$ cat config.mk
export PLATFORM = asap7
export DESIGN_NAME = tt_pin_pattern_gen
export DESIGN_NICKNAME = d
export VERILOG_FILES = /design/src/rtl/tt_pin_pattern_gen.sv
export SDC_FILE = /design/constraint.sdc
export NUM_CORES = 1
export LEC_CHECK = 0
export ABC_AREA = 1
export BUFFER_PORTS_ARGS = -buffer_cell BUFx2_ASAP7_75t_R
export CORE_ASPECT_RATIO = 0.6
export CORE_UTILIZATION = 40
export CORNER = TC
export DETAILED_ROUTE_END_ITERATION = 8
export GPL_TIMING_DRIVEN = 1
export PLACE_DENSITY = 0.65
export REMOVE_ABC_BUFFERS = 1
export SYNTH_ARGS = -nofsm -noshare
export SYNTH_HDL_FRONTEND = slang
export SYNTH_SLANG_ARGS = --single-unit
$ cat constraint.sdc
# times in ps, capacitances in fF
create_clock -name clk -period 330 [get_ports clk]
set_input_delay 16.5 -clock clk [delete_from_list [all_inputs] [get_ports clk]]
set_output_delay 16.5 -clock clk [all_outputs]
set_load 0.5 [all_outputs]
$ cat src/rtl/tt_pin_pattern_gen.sv
// Switchable digital stimulus for an analog tile: drives a pattern bus and its
// output enable from a runtime-selected mode, stepping at a prescaled rate.
//
// state  | meaning
// IDLE   | outputs tied off (0), waiting for ena or a config
// RELOAD | one cycle after a config accept; reseed, outputs held at 0
// RUN    | pattern active, steps every div_r+1 cycles
module tt_pin_pattern_gen #(
  parameter int         WIDTH        = 8,
  parameter int         PRESC_W      = 16,
  parameter logic [2:0] DEFAULT_MODE = 3'd0
) (
  input  logic               clk,
  input  logic               rst,
  input  logic               ena,
  input  logic               cfg_valid,
  output logic               cfg_ready,
  input  logic [2:0]         cfg_mode,
  input  logic [PRESC_W-1:0] cfg_div,
  input  logic [WIDTH-1:0]   cfg_oe,
  input  logic [WIDTH-1:0]   din,
  output logic [WIDTH-1:0]   pat_out,
  output logic [WIDTH-1:0]   pat_oe,
  output logic               tick
);

  localparam logic [2:0] MODE_HIGH   = 3'd1;
  localparam logic [2:0] MODE_COUNT  = 3'd2;
  localparam logic [2:0] MODE_WALK1  = 3'd3;
  localparam logic [2:0] MODE_MIRROR = 3'd4;
  localparam logic [2:0] MODE_TOGGLE = 3'd5;

  typedef enum logic [1:0] {IDLE, RELOAD, RUN} state_t;

  state_t             state, state_nxt;
  logic [2:0]         mode_r;
  logic [PRESC_W-1:0] div_r;
  logic [WIDTH-1:0]   oe_r;
  logic [PRESC_W-1:0] presc;
  logic [WIDTH-1:0]   pattern;
  logic [WIDTH-1:0]   seed_val;
  logic [WIDTH-1:0]   next_val;
  logic               accept;

  function automatic logic [WIDTH-1:0] seed_of(input logic [2:0] m,
                                               input logic [WIDTH-1:0] d);
    logic [WIDTH-1:0] alt;
    alt = '0;
    for (int i = 0; i < WIDTH; i++) alt[i] = ((i % 2) == 0);
    case (m)
      MODE_HIGH:   seed_of = '1;
      MODE_WALK1:  seed_of = WIDTH'(1);
      MODE_MIRROR: seed_of = d;
      MODE_TOGGLE: seed_of = alt;
      default:     seed_of = '0;
    endcase
  endfunction

  // Reserved modes 6/7 fall into the default arm and behave as tie-low.
  function automatic logic [WIDTH-1:0] next_of(input logic [2:0] m,
                                               input logic [WIDTH-1:0] p,
                                               input logic [WIDTH-1:0] d);
    case (m)
      MODE_HIGH:   next_of = '1;
      MODE_COUNT:  next_of = p + WIDTH'(1);
      MODE_WALK1:  next_of = (p << 1) | (p >> (WIDTH - 1));
      MODE_MIRROR: next_of = d;
      MODE_TOGGLE: next_of = ~p;
      default:     next_of = '0;
    endcase
  endfunction

  assign cfg_ready = (state != RELOAD);
  assign accept    = cfg_valid && cfg_ready;

  always_comb begin
    seed_val = seed_of(mode_r, din);
    next_val = next_of(mode_r, pattern, din);
  end

  always_ff @(posedge clk or posedge rst) begin
    if (rst) state <= IDLE;
    else     state <= state_nxt;
  end

  always_comb begin
    state_nxt = state;
    case (state)
      IDLE:    if (accept) state_nxt = RELOAD;
               else if (ena) state_nxt = RUN;
      RELOAD:  state_nxt = ena ? RUN : IDLE;
      RUN:     if (accept) state_nxt = RELOAD;
               else if (!ena) state_nxt = IDLE;
      default: state_nxt = IDLE;
    endcase
  end

  always_ff @(posedge clk or posedge rst) begin
    if (rst) begin
      mode_r  <= DEFAULT_MODE;
      div_r   <= '0;
      oe_r    <= '0;
      presc   <= '0;
      pattern <= '0;
      pat_out <= '0;
      pat_oe  <= '0;
      tick    <= 1'b0;
    end else begin
      tick <= 1'b0;
      if (accept) begin
        mode_r  <= cfg_mode;
        div_r   <= cfg_div;
        oe_r    <= cfg_oe;
        pat_out <= '0;
        pat_oe  <= '0;
      end else begin
        case (state)
          IDLE: begin
            if (ena) begin
              presc   <= '0;
              pattern <= seed_val;
              pat_out <= seed_val;
              pat_oe  <= oe_r;
            end
          end
          RELOAD: begin
            presc   <= '0;
            pattern <= seed_val;
            if (ena) begin
              pat_out <= seed_val;
              pat_oe  <= oe_r;
            end
          end
          RUN: begin
            if (!ena) begin
              pat_out <= '0;
              pat_oe  <= '0;
            end else if (presc == div_r) begin
              presc   <= '0;
              pattern <= next_val;
              pat_out <= next_val;
              tick    <= 1'b1;
            end else begin
              presc <= presc + PRESC_W'(1);
            end
          end
          default: ;
        endcase
      end
    end
  end

endmodule

==> results of run 1 <==
[repair_timing]
| item | CTS | global route |
|---|---|---|
| resized for setup | 0 | 1 |
| setup endpoints to repair | 0 | 11 |
| hold buffers | 61 | 0 |
| endpoints found under the hold margin | 53 | 0 |
[layout make-up]
| type | instances | area [sq um] |
|---|---|---|
| flip-flops and latches | 70 | 26.5 |
| well taps | 72 | 2.10 |
| multi-input cells | 315 | 33.9 |
| clock inverters | 1 | 0.0729 |
| inverters | 64 | 2.96 |
| fillers | 830 | 79.5 |
| repair buffers | 127 | 9.48 |
| tie cells | 70 | 3.06 |
| clock buffers | 15 | 1.95 |
[metal layers]
layer | track usage [%] | vias to the layer above | part of all wire, %
M5 | 1.44 | 0 | 2.3
M6 | 0 | 0 | 0
M4 | 2.53 | 31 | 11
M3 | 12.5 | 270 | 41
M1 | - | 1783 | -
M2 | 20.1 | 2525 | 45
M7 | 0 | - | 0
[flip-flops by register name, summed over array words and instances (netlist names)]
| name | cells |
|---|---|
| pat_oe | 8 |
| state | 2 |
| oe_r | 8 |
| pat_out | 8 |
| tick | 1 |
| mode_r | 3 |
| div_r | 16 |
| pattern | 8 |
| presc | 16 |
[Yosys cell counts, drive strengths merged (3+ instances only)]
cell type,n,area [sq um]
AND2,20,1.75
AND3,14,1.47
OAI22,3,0.437
XNOR2,18,3.12
NOR2,73,6.68
NAND3,6,1.22
AOI21,19,2.22
OA21,4,0.408
XOR2,3,0.481
INV,64,2.95
OAI21,55,6.42
BUF,17,1.76
AO22,3,0.437
NAND2,48,4.55
AO32,8,0.933
AO21,36,3.15
DFFASRHQN,70,26.5
[cells by family (layout without fill, tap and decap cells)]
| kind of cell | after synthesis | after routing |
|---|---|---|
| buffers and inverters | 81 | 207 |
| and+or+nand+nor | 166 | 166 |
| DFF | 70 | 70 |
| xor gates and xnor gates | 21 | 21 |
| AOI/OAI and AO/OA | 128 | 128 |
| other | 1 | 70 |
[critical path: stages, from the launching register on]
cell	delay, ps
DFFASRHQNx1	91
INVx4	27
NOR2x2	18
NOR2x1	19
BUFx4	63
NOR2x1	29
AO21x1	27
[power breakdown]
group	switching (mW)	internal, mW	leakage [nW]	total (mW)
Sequential	0.0357	0.227	11.1	0.262
Clock	0.0882	0.111	2.62	0.199
Combinational	0.149	0.108	40.0	0.257
Total	0.273	0.445	53.8	0.718
[metrics by stage]
step           hold slack (ps)  cells  setup TNS (ps)  cell area (sq um)  power (mW)
2_1_floorplan             19.4    519           -5331               66.4       0.465
3_3_place_gp              41.1    657               0               73.6       0.510
3_5_place_dp              41.3    657               0               73.6       0.513
4_1_cts                   2.67    734               0               80.0       0.723
5_1_grt                   1.40    734               0               80.0       0.747
6_report                  3.32    734               0               80.0       0.718
[final timing paths]
check                             end  slack, ps  depth (start not counted)
max                          div_r[2]         10                          6
min                         pat_oe[2]          3                          4
max reg2reg                  div_r[2]         10                          6
min reg2reg                pat_out[5]         65                          3
max in group asynchronous   mode_r[1]        221                          5
min in group clk             div_r[6]          5                          4
[layout by cell type (no fill, tap or decap)]
master         n
BUFx3          8
OR3x1          1
OR4x1          2
AND3x1        11
NAND3x2        2
INVx4          2
INVx3          1
BUFx2        118
NAND2x2        6
AO22x2         3
AND2x2        20
XNOR2x2        2
AO32x1         8
AO21x1        36
NOR3x1         2
BUFx4         10
OAI22x1        3
DFFASRHQNx1   70
AOI21x1       19
OA21x2         4
TIEHIx1       70
XOR2x2         3
BUFx8          2
INVx2          5
BUFx10         3
NAND2x1       42
NOR2x2         5
NOR2x1        68
XNOR2x1       16
BUFx6f         1
AND3x4         2
AND3x2         1
INVx1         57
OAI21x1       55
NAND3x1        4
==> summary.md, run 1 <==
| Metric | Value |
|---|---|
| Outcome | finished clean |
| Worst slack at placement | 13.2 ps |
| Startpoint class of the critical path | flip-flop |
| Ys Warns | 1 |
| CTS clk-pin slew, worst paths | ~22 ps |
| Largest net degree at the start of global routing | 55 |
| Die width | 18.5 um |
| Seq cells post-synth | 70 |
| Syn Std Cell Area | ~65 sq um |
| Die Ht | 11.9 um |
| Area grow syn2layout | 22.8% |
| XOR/XNOR Fraction of Synth Area | under 10% |
| Final Wtd Congestion | roughly 0.54 |
| Max-slew headroom | a little under half |
| Max-Cap Viols | 0 |
| Setup violators final | 0 |
| Final layout net count | between 600 and 700 |
| Largest family of logic cells by synthesized area | simple AND/OR/NAND/NOR gates |
| Per-cell routed wire length | 1.74 um |
| GRT Util Overall | under 10% |
| Critical path endpoint category | flip-flop |
| CP startpoint | state[1] |
| Wire length on M4 | 146 um |
| Via Count | around 4600 |
| Hold WC Path Type | in -> async |
| Drt total wl | ~1300 um |
| Site Rows | 36 |
| Post-synth cell types | 33 |
| Remaining routing DRC violations | 0 |
| Complex-gate fraction of the synthesized area | roughly 21% |
| DR pass1 iterations | 4 |
| Final Max Tran Viols | 0 |
| Leak Pwr | between 50 and 60 nW |
| Setup Fix Bufs, Post-CTS | 0 |
| Post-route clock period utilization | a little under 100% |
| Adder-Cell Fraction of Synth Area | 0% |
| Ys async rst share | 100% |
| Setup Skew | around 4.5 ps |
| Post-Syn Area per Cell | roughly 0.14 sq um |
| Fin util | between 50% and 60% |
| Port Buf Inserts | 56 |
| Simple-Gate Fraction of Synth Area | 25.0% |
| Layout cell share with drive strength beyond 1 | 29.9% |
| Post-Synthesis Cells | between 400 and 500 |
| CTS Buf Count | 9 |
| Root Buffer | BUFx4 |
| F_max | roughly 3100 MHz |
| Hold Vio Cnt, Final | 0 |
| DP Wirelength | 966 um |
| Vias in the first global route | 4174 |
| Sequential fraction of the synthesis area | 40.7% |
| CTS tree | built |
| H-Tree Depth | 3 |
| Global-route wire length before repair | approximately 2100 um |
| Iteration-0 DRC count of the detailed router | 60 |
| Post-route minimum period | about 320 ps |
| Top FF cell, synth | DFFASRHQNx1 |
| Routed M2 length | around 580 um |
| Worst EP arrival | approximately 380 ps |
| Die outline area | ~220 sq um |
| Unrepaired setup endpoints after global routing | no |
| Vias per Instance | ~6.3 |
| Deepest clock path buffer count | 2 |
| Worst r2r src | state[1] |
| Clock sink count | 70 |
| WP data required | 387 ps |
| Post-route ant nets | 0 |
| Core box area | 160 sq um |
| CP max FO | 54 |
| Worst Tran Pin Value | ~170 ps |
| I/O pin total | 57 |
| PnR worst setup slack | about 10 ps |
| Diodes inserted | 0 |
| Critical path class | reg -> reg |
| WL M3 | roughly 530 um |
| Congestion Overflow GR | 0 |
| Max VDD drop | about 3600 uV |
| Worst-Skew Late Latency | around 63 ps |
| Starting density of the core | approximately 41% |
| PD cells | between 8000 and 9000 mW/mm^2 |
(Power assumes the default switching activity.)
==> inputs of run 2 (changes only) <==
==> constraint.sdc (replaced) <==
# times in ps, capacitances in fF
create_clock -name clk -period 310 [get_ports clk]
set_input_delay 15.5 -clock clk [delete_from_list [all_inputs] [get_ports clk]]
set_output_delay 15.5 -clock clk [all_outputs]
set_load 0.5 [all_outputs]
==> summary.md, run 2 (synthesis gave the netlist of run 1 again) <==
| Metric | Value |
|---|---|
| Outcome | finished clean |
| DR pass1 iterations | 2 (-2) |
| Post-route clock period utilization | 92.7% (-4.1 points) |
| Clk pwr share | 24.7% (-3.0 points) |
| Port Buf Inserts | 56 (unchanged) |
| Worst Tran Pin Value | 162 ps (-9.99 ps) |
| PnR worst setup slack | 22.6 ps (+12.1 ps) |
| Part of the power in registers | 37.1% (+0.6 points) |
| Die Ht | 11.9 um (unchanged) |
| Final Wtd Congestion | 0.566 (+4.5%) |
| Worst-Skew Late Latency | 63 ps (about the same) |
| Routed M2 length | 587 um (+1.7%) |
| Switching share of power | 39.2% (+1.2 points) |
| Hold WC Path Type | in -> reg |
| Hold Vio Cnt, Final | 0 (unchanged) |
| Final layout net count | 706 (+1.4%) |
| GRT Util Overall | 7.61% (+0.19 points) |
| F_max | 3480 MHz (+11%) |
| Congestion Overflow GR | 0 (unchanged) |
| PD cells | 9220 mW/mm^2 (+2.8%) |
| Largest net degree at the start of global routing | 55 (unchanged) |
| Setup violators final | 0 (unchanged) |
| Top Registers | div_r: 16 flops, presc: 16 flops |
| Global-route wire length before repair | 2140 um (+2.4%) |
| Vias in the first global route | 4433 (+6.2%) |
| Setup Skew | 4.50 ps (-0.0230 ps) |
| I/O pin total | 57 (unchanged) |
| Vias per Instance | 6.21 (-1.1%) |
| CTS tree | built |
| Starting density of the core | 40.8% (unchanged) |
| Remaining routing DRC violations | 0 (unchanged) |
| Critical path class | reg -> reg |
| Post-route ant nets | 0 (unchanged) |
| Worst EP arrival | 333 ps (-43 ps) |
| CTS clk-pin slew, worst paths | 23 ps (about the same) |
| Post_cts resized | 0 (unchanged) |
| Unrepaired setup endpoints after global routing | no |
| Leak Pwr | 54.9 nW (+2.1%) |
| CTS Buf Count | 9 (unchanged) |
| DP Wirelength | 1020 um (+5.5%) |
| Final Max Tran Viols | 0 (unchanged) |
| Clock sink count | 70 (unchanged) |
| Post-route minimum period | 287 ps (-32.1 ps) |
| Die width | 18.5 um (unchanged) |
| Die outline area | 220 sq um (unchanged) |
| Critical path endpoint category | flip-flop |
| WL M3 | 560 um (+6.3%) |
| Gate power share | 38.2% (+2.5 points) |
| Max VDD drop | 3160 uV (-12%) |
| Diodes inserted | 0 (unchanged) |
| Int Pwr | 452 uW (+1.5%) |
| Placed insts | 667 (+1.5%) |
| Startpoint class of the critical path | flip-flop |
| Site Rows | 36 (unchanged) |
| Most common cell after layout, fill and taps aside | BUFx2 |
| Root Buffer | BUFx4 |
| Core box area | 160 sq um (unchanged) |
| Deepest clock path buffer count | 2 (unchanged) |
| Wire length on M4 | 139 um (-4.8%) |
| P_sw | 292 uW (+7.0%) |
| Number of fill cells | 836 (+0.72%) |
| H-Tree Depth | 3 (unchanged) |
| Final std cells w/o fill | 744 (+1.4%) |
| Via Count | 4621 (+0.26%) |
| WP data required | 356 ps (-31 ps) |
| Max-slew headroom | 49.4% (+3.1 points) |
| Commonest non-fill, non-tap cells in the layout | BUFx2, DFFASRHQNx1, TIEHIx1 |
| Drt total wl | 1310 um (+2.7%) |
| Area grow syn2layout | 23.8% |
| Worst slack at placement | 19.1 ps (+5.97 ps) |
| Iteration-0 DRC count of the detailed router | 48 (-20%) |
| Max-Cap Viols | 0 (unchanged) |
| Per-cell routed wire length | 1.77 um (+1.3%) |
| CP max FO | 6 (-89%) |
| Layout cell share with drive strength beyond 1 | 31.0% (+1.0 points) |
-- run 2: cell count changes in the layout (fill, tap and decap cells not counted) --
cell    before  now
BUFx3        8   17
BUFx2      118  120
BUFx6f       1    3
BUFx8        2    0
BUFx10       3    2
BUFx4       10    9
INVx4        2    3
-- run 2: layer usage --
metal | track usage (%) | share of wire (%)
M4 | 2.74 | 11
M5 | 1.44 | 2.1
M7 | 0 | 0
M2 | 19.5 | 45
M6 | 0 | 0
M3 | 13.7 | 43
-- run 2: path summary, 6_finish.rpt --
| path | startpoint | endpoint | slack (ps) | cells after the start |
|---|---|---|---|---|
| min in group asynchronous | rst | pat_oe[4] | 19 | 4 |
| max in group asynchronous | rst | div_r[1] | 192 | 5 |
| setup reg to reg | presc[0] | presc[10] | 23 | 7 |
| setup / recovery | presc[0] | presc[10] | 23 | 7 |
| hold reg to reg | pat_out[4] | pat_out[4] | 65 | 3 |
| hold / removal | cfg_div[6] | div_r[6] | 5 | 4 |
-- run 2: through the flow --
step	utilization (%)	hold slack, ps	setup TNS [ps]	power, mW	cell area [sq um]
after floorplan	-	18.4	-6546	0.495	66.4
after global placement	46.7	40.1	0	0.551	74.5
after detailed placement	46.7	40.5	0	0.554	74.5
after CTS	50.5	1.38	0	0.750	80.6
after global routing	50.6	0.415	0	0.776	80.7
final	50.6	4.53	0	0.744	80.7
-- run 2: final cells by class --
cell class	count	area [sq um]	share of cell area, %
Inverter	64	2.96	3.67
Tie cell	70	3.06	3.79
Clock inverter	2	0.160	0.199
Sequential cell	70	26.5	32.9
Tap cell	72	2.10	2.60
Clock buffer	14	1.55	1.92
Multi-Input combinational cell	315	33.9	42.0
Timing Repair Buffer	137	10.5	13.0
-- run 2: worst max-delay path, cell delays in order, from the launching register on --
cell and delay (ps):
DFFASRHQNx1 81, NOR2x1 28, NAND2x1 27, NOR2x2 29, NAND3x2 30, INVx1 21
NAND2x1 25, AND3x1 28
-- run 2: power by group through the flow --
stage	Clock (mW)	Sequential [mW]	Combinational [mW]
after floorplan	0	0.285	0.210
after global placement	0	0.282	0.270
after detailed placement	0	0.282	0.273
after CTS	0.188	0.276	0.285
after global routing	0.196	0.279	0.301
final	0.184	0.276	0.284
-- run 2: what timing repair did --
item / CTS / global route
hold buffers: 60 / 1
setup buffers: 0 / 0
hold endpoints to repair: 61 / 1
==> inputs of run 3 (changes only) <==
--- a/config.mk
+++ b/config.mk
@@ -8,8 +8,10 @@
 export ABC_AREA = 1
 export BUFFER_PORTS_ARGS = -buffer_cell BUFx2_ASAP7_75t_R
 export CORE_ASPECT_RATIO = 0.6
+export CORE_MARGIN = 1.5
 export CORE_UTILIZATION = 40
 export CORNER = TC
+export CTS_CLUSTER_DIAMETER = 20
 export DETAILED_ROUTE_END_ITERATION = 8
 export GPL_TIMING_DRIVEN = 1
 export PLACE_DENSITY = 0.65
==> constraint.sdc (replaced) <==
# times in ps, capacitances in fF
create_clock -name clk -period 310 [get_ports clk]
set_input_delay 15.5 -clock clk [delete_from_list [all_inputs] [get_ports clk]]
set_output_delay 15.5 -clock clk [all_outputs]
set_load 10 [all_outputs]
==> summary.md, run 3 (synthesis gave the netlist of run 1 again) <==
| Metric | Value |
|---|---|
| Outcome | finished clean |
| Post-route clock period utilization | 94.0% (+1.3 points) |
| Vias per Instance | 6.30 (+1.5%) |
| Max VDD drop | 4420 uV (+40%) |
| Site Rows | 36 (unchanged) |
| Setup Fix Bufs, Post-CTS | 0 (unchanged) |
| Final Cell Area | 80.8 sq um (+0.13%) |
| Worst path cell trace | NAND2x1 -> NOR2x1 -> NAND2x1 -> NAND2x1 -> NAND2x1 -> OAI21x1 -> NAND3x1 -> OAI21x1 |
| F_max | 3430 MHz (-1.4%) |
| Leak Pwr | 54.9 nW (+0.11%) |
| GRT Util Overall | 6.62% (-0.99 points) |
| Routed M2 length | 607 um (+3.4%) |
| Area after DPL | 74.5 sq um (-0.12%) |
| Per-cell routed wire length | 1.78 um (+0.95%) |
| Path depth of the worst reg2reg path | 8 (+1) |
| Vias in the first global route | 4366 (-1.5%) |
| Setup TNS | 0 ps (unchanged) |
| Worst EP arrival | 348 ps (+15 ps) |
| Worst Tran Pin Value | 110 ps (-51.7 ps) |
| WL M3 | 570 um (+1.8%) |
| CP most frequent cell | NAND2x1 |
| Area grow syn2layout | 24.0% |
| Final Max Tran Viols | 0 (unchanged) |
| Startpoint class of the critical path | flip-flop |
| Starting density of the core | 40.8% (unchanged) |
| Top Registers | div_r: 16 flops, presc: 16 flops |
| Core box area | 160 sq um (unchanged) |
| DP Wirelength | 1030 um (+1.4%) |
| Setup Skew | 4.50 ps (+0.00705 ps) |
| H-Tree Depth | 3 (unchanged) |
| Worst-Skew Late Latency | 64 ps (about the same) |
| Placed insts | 666 (-0.15%) |
| Critical path class | reg -> reg |
| Worst r2r src | mode_r[0] |
| Clock sink count | 70 (unchanged) |
| Final layout net count | 708 (+0.28%) |
| Slowest-stage cell, CP | DFFASRHQNx1 |
| Port Buf Inserts | 56 (unchanged) |
| Die Ht | 12.9 um (+8.4%) |
| Max-slew headroom | 65.6% (+16 points) |
| Setup violators final | 0 (unchanged) |
| Root Buffer | BUFx4 |
| Die outline area | 251 sq um (+14%) |
| Remaining routing DRC violations | 0 (unchanged) |
| Final Wtd Congestion | 0.538 (-4.9%) |
| Post-route ant nets | 0 (unchanged) |
| Largest net degree at the start of global routing | 31 (-44%) |
| Drt total wl | 1330 um (+1.2%) |
| I/O pin total | 57 (unchanged) |
| Deepest clock path buffer count | 2 (unchanged) |
| CP bufs+invs | 0 (-1) |
| Max-Cap Viols | 0 (unchanged) |
| Die width | 19.5 um (+5.4%) |
| Post_cts resized | 0 (unchanged) |
| Post-route minimum period | 291 ps (+4.09 ps) |
| Global-route wire length before repair | 2190 um (+2.0%) |
| CTS Buf Count | 9 (unchanged) |
| CP max FO | 9 (+3) |
| Max stage delay on crit path | 88 ps (+7 ps) |
| Fin util | 50.6% (+0.064 points) |
| CTS clk-pin slew, worst paths | 24 ps (about the same) |
| PD cells | 9670 mW/mm^2 (+4.9%) |
| Critical R2R Capture | pattern[0] |
| Wire length on M4 | 124 um (-11%) |
| Iteration-0 DRC count of the detailed router | 71 (+48%) |
| DR pass1 iterations | 2 (unchanged) |
| WP data required | 367 ps (+11 ps) |
| Congestion Overflow GR | 0 (unchanged) |
| Number of fill cells | 836 (unchanged) |
| Commonest non-fill, non-tap cells in the layout | BUFx2, DFFASRHQNx1, TIEHIx1 |
| Hold Vio Cnt, Final | 0 (unchanged) |
| Pwr Total | 782 uW (+5.0%) |
| Hold WC Path Type | in -> async |
| CTS tree | built |
| Unrepaired setup endpoints after global routing | no |
| Via Count | 4702 (+1.8%) |
| Critical path endpoint category | flip-flop |
| Hold_buf cts | 61 (+1.7%) |
| CP delay by family, top | simple AND/OR/NAND/NOR gates |
| Most common cell after layout, fill and taps aside | BUFx2 |
| Final std cells w/o fill | 746 (+0.27%) |
| Diodes inserted | 0 (unchanged) |
| Flop-to-flop setup slack | 19 ps (-4 ps) |
| Layout cell share with drive strength beyond 1 | 31.2% (+0.20 points) |
-- run 3: stage by stage --
| step | hold WS [ps] | setup WS, ps |
|---|---|---|
| floorplan | 18.4 | -193 |
| global placement | 40.1 | 25.8 |
| finish | 1.85 | 18.5 |
| CTS | 0.851 | 19.2 |
| global route | 0.175 | 5.41 |
| detailed placement | 39.9 | 23.6 |
-- run 3: per-layer routing --
metal | GRT usage [%] | vias up | share of wire, %
M3 | 11.7 | 276 | 43
M2 | 17.2 | 2588 | 46
M1 | - | 1809 | -
M7 | 0 | - | 0
M6 | 0 | 0 | 0
M4 | 2.23 | 29 | 9.3
M5 | 1.27 | 0 | 2.0
-- run 3: where the power goes --
part | internal (mW) | switching, mW
sequential | 0.241 | 0.0355
combinational | 0.120 | 0.202
clock | 0.0830 | 0.0991
total | 0.445 | 0.337
-- run 3: area by class of cell --
cell class | count | area, sq um | area share (%)
Inverter | 64 | 2.96 | 3.66
Tie cell | 70 | 3.06 | 3.79
Clock inverter | 5 | 0.379 | 0.469
Timing Repair Buffer | 139 | 10.6 | 13.1
Clock buffer | 11 | 1.30 | 1.61
Tap cell | 72 | 2.10 | 2.60
Multi-Input combinational cell | 315 | 33.9 | 41.9
Sequential cell | 70 | 26.5 | 32.8
-- run 3: worst register-to-register path, stage by stage, from the launching register on --
cell and delay [ps]:
DFFASRHQNx1 88, NAND2x1 29, NOR2x1 38, NAND2x1 33
NAND2x1 24, NAND2x1 21, OAI21x1 16, NAND3x1 23
OAI21x1 13
-- run 3: worst max path at each step --
stage | slack, ps | cells after the start | startpoint | to
final | 19 | 8 | mode_r[0] | pattern[0]
after CTS | 19 | 8 | mode_r[0] | pattern[0]
after global routing | 5 | 8 | mode_r[0] | pattern[0]
after global placement | 26 | 7 | presc[0] | presc[10]
after detailed placement | 24 | 7 | presc[0] | presc[10]
after floorplan | -193 | 7 | state[1] | pat_out[0]
